**config.mk**
```make
export PLATFORM = asap7
export DESIGN_NAME = regfile_issue_sequencer
export DESIGN_NICKNAME = d
export VERILOG_FILES = /design/src/rtl/cpu_pkg.sv /design/src/rtl/seq_timeout_counter.sv /design/src/rtl/regfile_issue_sequencer.sv
export SDC_FILE = /design/constraint.sdc
export NUM_CORES = 1
export LEC_CHECK = 0
export ABC_AREA = 1
export BUFFER_PORTS_ARGS = -buffer_cell BUFx2_ASAP7_75t_R
export CAP_MARGIN = 20
export CORE_UTILIZATION = 57
export CORNER = BC
export DETAILED_ROUTE_END_ITERATION = 12
export HOLD_SLACK_MARGIN = 5.0
export PLACE_DENSITY = 0.86
export SETUP_SLACK_MARGIN = 15.0
export SLEW_MARGIN = 20
export SYNTH_ARGS = -nofsm -noshare
export SYNTH_HDL_FRONTEND = slang
export SYNTH_SLANG_ARGS = --single-unit
```
**constraint.sdc**
```tcl
# times in ps, capacitances in fF
create_clock -name clk0 -period 399 [get_ports clk0]
set_input_delay 59.85 -clock clk0 [delete_from_list [all_inputs] [get_ports clk0]]
set_output_delay 59.85 -clock clk0 [all_outputs]
set_load 5 [all_outputs]
```
**src/rtl/cpu_pkg.sv**
```systemverilog
// Shared definitions for the 16-bit CPU control path:
// opcodes, instruction field positions and sequencer states.
package cpu_pkg;

    localparam logic [3:0] OP_NOP  = 4'hE;
    localparam logic [3:0] OP_HALT = 4'hF;

    localparam int FIELD_W   = 4;
    localparam int CODOP_LSB = 12;
    localparam int C_LSB     = 8;
    localparam int A_LSB     = 4;
    localparam int B_LSB     = 0;

    typedef enum logic [2:0] {
        S_IDLE,
        S_DECODE,
        S_READ,
        S_EXEC,
        S_WB,
        S_HALTED
    } state_e;

    function automatic logic is_imm_op(input logic [3:0] op);
        return (op >= 4'd6) || (op == 4'd2);
    endfunction

endpackage

```
**src/rtl/seq_timeout_counter.sv**
```systemverilog
// Loadable down-counter; expired is high once the count sits at zero.
// Loaded in READ so the first EXEC cycle sees MAX-1.
module seq_timeout_counter #(
    parameter  int MAX = 16,
    localparam int W   = $clog2(MAX + 1)
) (
    input  logic clk0,
    input  logic reset,
    input  logic load,
    input  logic en,
    output logic expired
);

    logic [W-1:0] cnt_q;
    logic [W-1:0] cnt_d;

    always_comb begin
        cnt_d = cnt_q;
        if (load) begin
            cnt_d = W'(MAX - 1);
        end else if (en && cnt_q != '0) begin
            cnt_d = cnt_q - W'(1);
        end
    end

    always_ff @(posedge clk0) begin
        if (reset) begin
            cnt_q <= '0;
        end else begin
            cnt_q <= cnt_d;
        end
    end

    assign expired = (cnt_q == '0);

endmodule

```
**src/rtl/regfile_issue_sequencer.sv**
```systemverilog
// Issue sequencer: accepts one instruction, drives the register-file
// port, launches the ALU and performs a single write-back.
module regfile_issue_sequencer
    import cpu_pkg::*;
#(
    parameter int ALU_TIMEOUT = 16,
    parameter int RETIRE_W    = 16
) (
    input  logic                clk0,
    input  logic                reset,
    input  logic [15:0]         instr,
    input  logic                instr_valid,
    output logic                instr_ready,
    output logic [3:0]          codop,
    output logic [3:0]          addrARead,
    output logic [3:0]          addrBRead,
    output logic [3:0]          addrCWrite,
    output logic                RWsignal,
    output logic [15:0]         data,
    output logic                imm_sel,
    output logic                alu_start,
    input  logic [15:0]         alu_result,
    input  logic                alu_valid,
    output logic                busy,
    output logic                halted,
    output logic                timeout_err,
    output logic [RETIRE_W-1:0] retired_count
);

    state_e              state_q, state_d;
    logic [15:0]         ir_q, ir_d;
    logic [15:0]         data_q, data_d;
    logic [RETIRE_W-1:0] retired_q, retired_d;
    logic                first_q, first_d;
    logic                tmo_q, tmo_d;
    logic                cnt_load;
    logic                cnt_en;
    logic                expired;
    logic [3:0]          op;

    assign op = ir_q[CODOP_LSB +: FIELD_W];

    seq_timeout_counter #(
        .MAX(ALU_TIMEOUT)
    ) u_tmo (
        .clk0   (clk0),
        .reset  (reset),
        .load   (cnt_load),
        .en     (cnt_en),
        .expired(expired)
    );

    always_ff @(posedge clk0) begin
        if (reset) begin
            state_q   <= S_IDLE;
            ir_q      <= '0;
            data_q    <= '0;
            retired_q <= '0;
            first_q   <= 1'b0;
            tmo_q     <= 1'b0;
        end else begin
            state_q   <= state_d;
            ir_q      <= ir_d;
            data_q    <= data_d;
            retired_q <= retired_d;
            first_q   <= first_d;
            tmo_q     <= tmo_d;
        end
    end

    always_comb begin
        state_d   = state_q;
        ir_d      = ir_q;
        data_d    = data_q;
        retired_d = retired_q;
        first_d   = 1'b0;
        tmo_d     = 1'b0;
        cnt_load  = 1'b0;
        cnt_en    = 1'b0;
        unique case (state_q)
            S_IDLE: begin
                if (instr_valid) begin
                    ir_d    = instr;
                    state_d = S_DECODE;
                end
            end
            S_DECODE: begin
                if (op == OP_HALT) begin
                    state_d = S_HALTED;
                end else if (op == OP_NOP) begin
                    retired_d = retired_q + RETIRE_W'(1);
                    state_d   = S_IDLE;
                end else begin
                    state_d = S_READ;
                end
            end
            S_READ: begin
                cnt_load = 1'b1;
                first_d  = 1'b1;
                state_d  = S_EXEC;
            end
            S_EXEC: begin
                cnt_en = 1'b1;
                // a result arriving on the expiry cycle still wins
                if (alu_valid) begin
                    data_d  = alu_result;
                    state_d = S_WB;
                end else if (expired) begin
                    tmo_d   = 1'b1;
                    state_d = S_IDLE;
                end
            end
            S_WB: begin
                retired_d = retired_q + RETIRE_W'(1);
                state_d   = S_IDLE;
            end
            S_HALTED: begin
                state_d = S_HALTED;
            end
            default: begin
                state_d = S_IDLE;
            end
        endcase
    end

    always_comb begin
        instr_ready   = (state_q == S_IDLE);
        busy          = (state_q != S_IDLE) && (state_q != S_HALTED);
        halted        = (state_q == S_HALTED);
        RWsignal      = (state_q == S_WB);
        alu_start     = first_q && (state_q == S_EXEC);
        timeout_err   = tmo_q;
        codop         = op;
        addrCWrite    = ir_q[C_LSB +: FIELD_W];
        addrARead     = ir_q[A_LSB +: FIELD_W];
        addrBRead     = ir_q[B_LSB +: FIELD_W];
        imm_sel       = is_imm_op(op);
        data          = data_q;
        retired_count = retired_q;
    end

endmodule

```
==> run_results.csv <==
group,metric,value,unit
status,status,"completed",
placement,dp_hpwl,562.8,um
sta,maxSlewViolCount,0,
placement,gp_congestion,0.5432,
routing,drtAntennaViolNets,0,
routing,totalWireLength,723,um
routing,wl_per_cell,1.500,um
floorplanning,die_h,10.48,um
placement,io_buffers,90,
floorplanning,chipWidth,10.48,um
global_routing,grt_remaining_overflow,0,
sta,setup_viol,0,
logic_synthesis,synth_cells,328,
global_routing,grt_max_degree,42,
hold_path,hold_path.class,"in2reg",
layout,diodes,0,
sta,fmax,3920,MHz
global_routing,grt_pass1_vias,2960,
logic_synthesis,synth.avg_cell_area,0.1250,sq um
critical_path,crit_fanout,8,
sta,relSlewSlack,39.63,%
critical_path,reg2reg_depth,3,
sta,clock_skew,3.428,ps
sta,setup_tns,0,ps
layout,final_common_cell,"BUFx2",
logic_synthesis,syn-cell-area,41.00,sq um
routing,via_per_inst,6.012,
placement,place_area,48.20,sq um
layout,instances_no_fill,482,
critical_path,startpoint_type,"flop",
sta,rsz0062_at_grt,"no",
clock_network,cts_root_buf,"BUFx2",
power,power,0.0005455,W
clock_network,cts_buffer_depth,2,
critical_path,path_class,"reg2out",
routing,drc_errors,0,
logic_synthesis,synth-seq-cells,58,
clock_network,cts_num_sinks,58,
layout,nets,452,
floorplanning,coreArea,70.51,sq um
routing,drt_pass1_iterations,4,
floorplanning,die_area,109.9,sq um
logic_synthesis,yosysSeqAreaShare,41.25,%
layout,areaGrowthSynthToFinish,20.95,%
placement,post-place-cells,467,
power,p_per_area,11000,mW/mm^2
power,leakage,30.28,nW
logic_synthesis,ys_warn_count,1,
sta,finalCritPeriodShare,63.94,%
layout,most-common-layout-cells,"BUFx2, INVx1, DFFHQNx1",
clock_network,clock_latency,44,ps
hold_path,worstHoldPathCells,2,
logic_synthesis,ys_types,29,
clock_network,cts-buffers-inserted,9,
critical_path,cp.arrival,195,ps
floorplanning,rows,31,
global_routing,grt_pass1_wl,1194,um
floorplanning,initial_core_util,58.15,%
power,peakVddDrop,2.953,mV
floorplanning,io-pin-count,91,
layout,drive_gt1_share,44.76,%
sta,hold_viol,0,
layout,finish.instance_area,49.59,sq um
clock_network,cts_tree,"done",
clock_network,clkSlewWorstSetupHoldPaths,21,ps
critical_path,cp-end-kind,"primary output",
clock_network,cts.repair.resized,0,
job,drv_cap,0,
global_routing,grt_usage,8.290,%
clock_network,post-cts-setup-buffer-count,0,
routing,vias,2898,
sta,timing.hold.ws,28.89,ps
clock_network,htreeDepth,3,
routing,drt_first_iter_violations,60,
logic_synthesis,synth_nets,364,
clock_network,cts-hold-fix-buffers,0,
sta,period_needed,255.1,ps
critical_path,required,339,ps
sta,worst-slew-pin-transition,193.2,ps
[state kept, by name, indices dropped and copies added, names as in the netlist]
name and count:
retired_count 16, state_q 3, timeout_err 1, data 16
ir_q 16, first_q 1, u_tmo.cnt_q 5
[cell usage after synthesis, drive strengths merged]
library cell | instances | area, sq um
AND5 | 1 | 0.1166
XOR2 | 1 | 0.1604
NAND2 | 44 | 4.082
DFFHQN | 58 | 16.91
NOR3 | 2 | 0.3208
OR2 | 2 | 0.2624
OR4 | 1 | 0.1021
BUF | 14 | 1.254
XNOR2 | 1 | 0.1604
AO21 | 8 | 0.6998
NAND3 | 6 | 1.094
OAI21 | 9 | 1.050
OA211 | 16 | 1.866
NOR2 | 27 | 2.537
OR3 | 1 | 0.08748
AND2 | 9 | 0.7873
AND3 | 8 | 0.6998
OA21 | 41 | 4.184
AOI21 | 14 | 1.633
INV | 65 | 2.989
[kinds of logic after synthesis]
| kind of cell | share of synthesized area (%) |
|---|---|
| AOI/OAI and AO/OA | 23.01 |
| DFF | 41.25 |
| buffers and inverters | 10.35 |
| and+or+nand+nor | 24.61 |
| xor gates and xnor gates | 0.7824 |
[final cells by class]
type,count,area (sq um)
fill,409,20.92
clock buffer,14,1.312
inverter,65,2.989
multi-input combinational,191,19.84
timing repair buffer,91,6.648
clock inverter,1,0.07290
sequential,58,16.91
tap,62,1.808
[routing by layer]
metal  vias up  GRT usage, %  wire length [um]
M5           0         4.627                52
M4          66         3.711                64
M7           -             0                 0
M1        1208             -                 -
M6           0             0                 0
M2        1465         15.76               255
M3         159         16.61               351
[critical path: stages (launching register included)]
cell      delay [ps]
DFFHQNx1          61
INVx4             13
NAND2x2           13
NOR2x2            19
AND2x2            23
BUFx2             19
[report_power, final]
part	switching (W)	total [W]	internal [W]
Sequential	0.0000159	0.000259	0.000243
Clock	0.0000782	0.000147	0.0000690
Combinational	0.0000767	0.000139	0.0000625
[path summary, 6_finish.rpt]
| check | start | to | slack (ps) |
|---|---|---|---|
| worst max-delay path | state_q[0] | alu_start | 144 |
| worst min-delay path | reset | u_tmo.cnt_q[2] | 29 |
| worst max register to register | state_q[2] | ir_q[1] | 169 |
| worst min register to register | retired_count[9] | retired_count[9] | 40 |
[stage by stage]
stage / worst slack (ps) / utilization [%]
6_report: 143.9 / 70.33
5_1_grt: 137.0 / 70.33
4_1_cts: 144.1 / 70.33
3_5_place_dp: 144.1 / 68.36
3_3_place_gp: 143.9 / 68.36
2_1_floorplan: 207.3 / -
No activity file was read; power rests on OpenSTA's default activity.
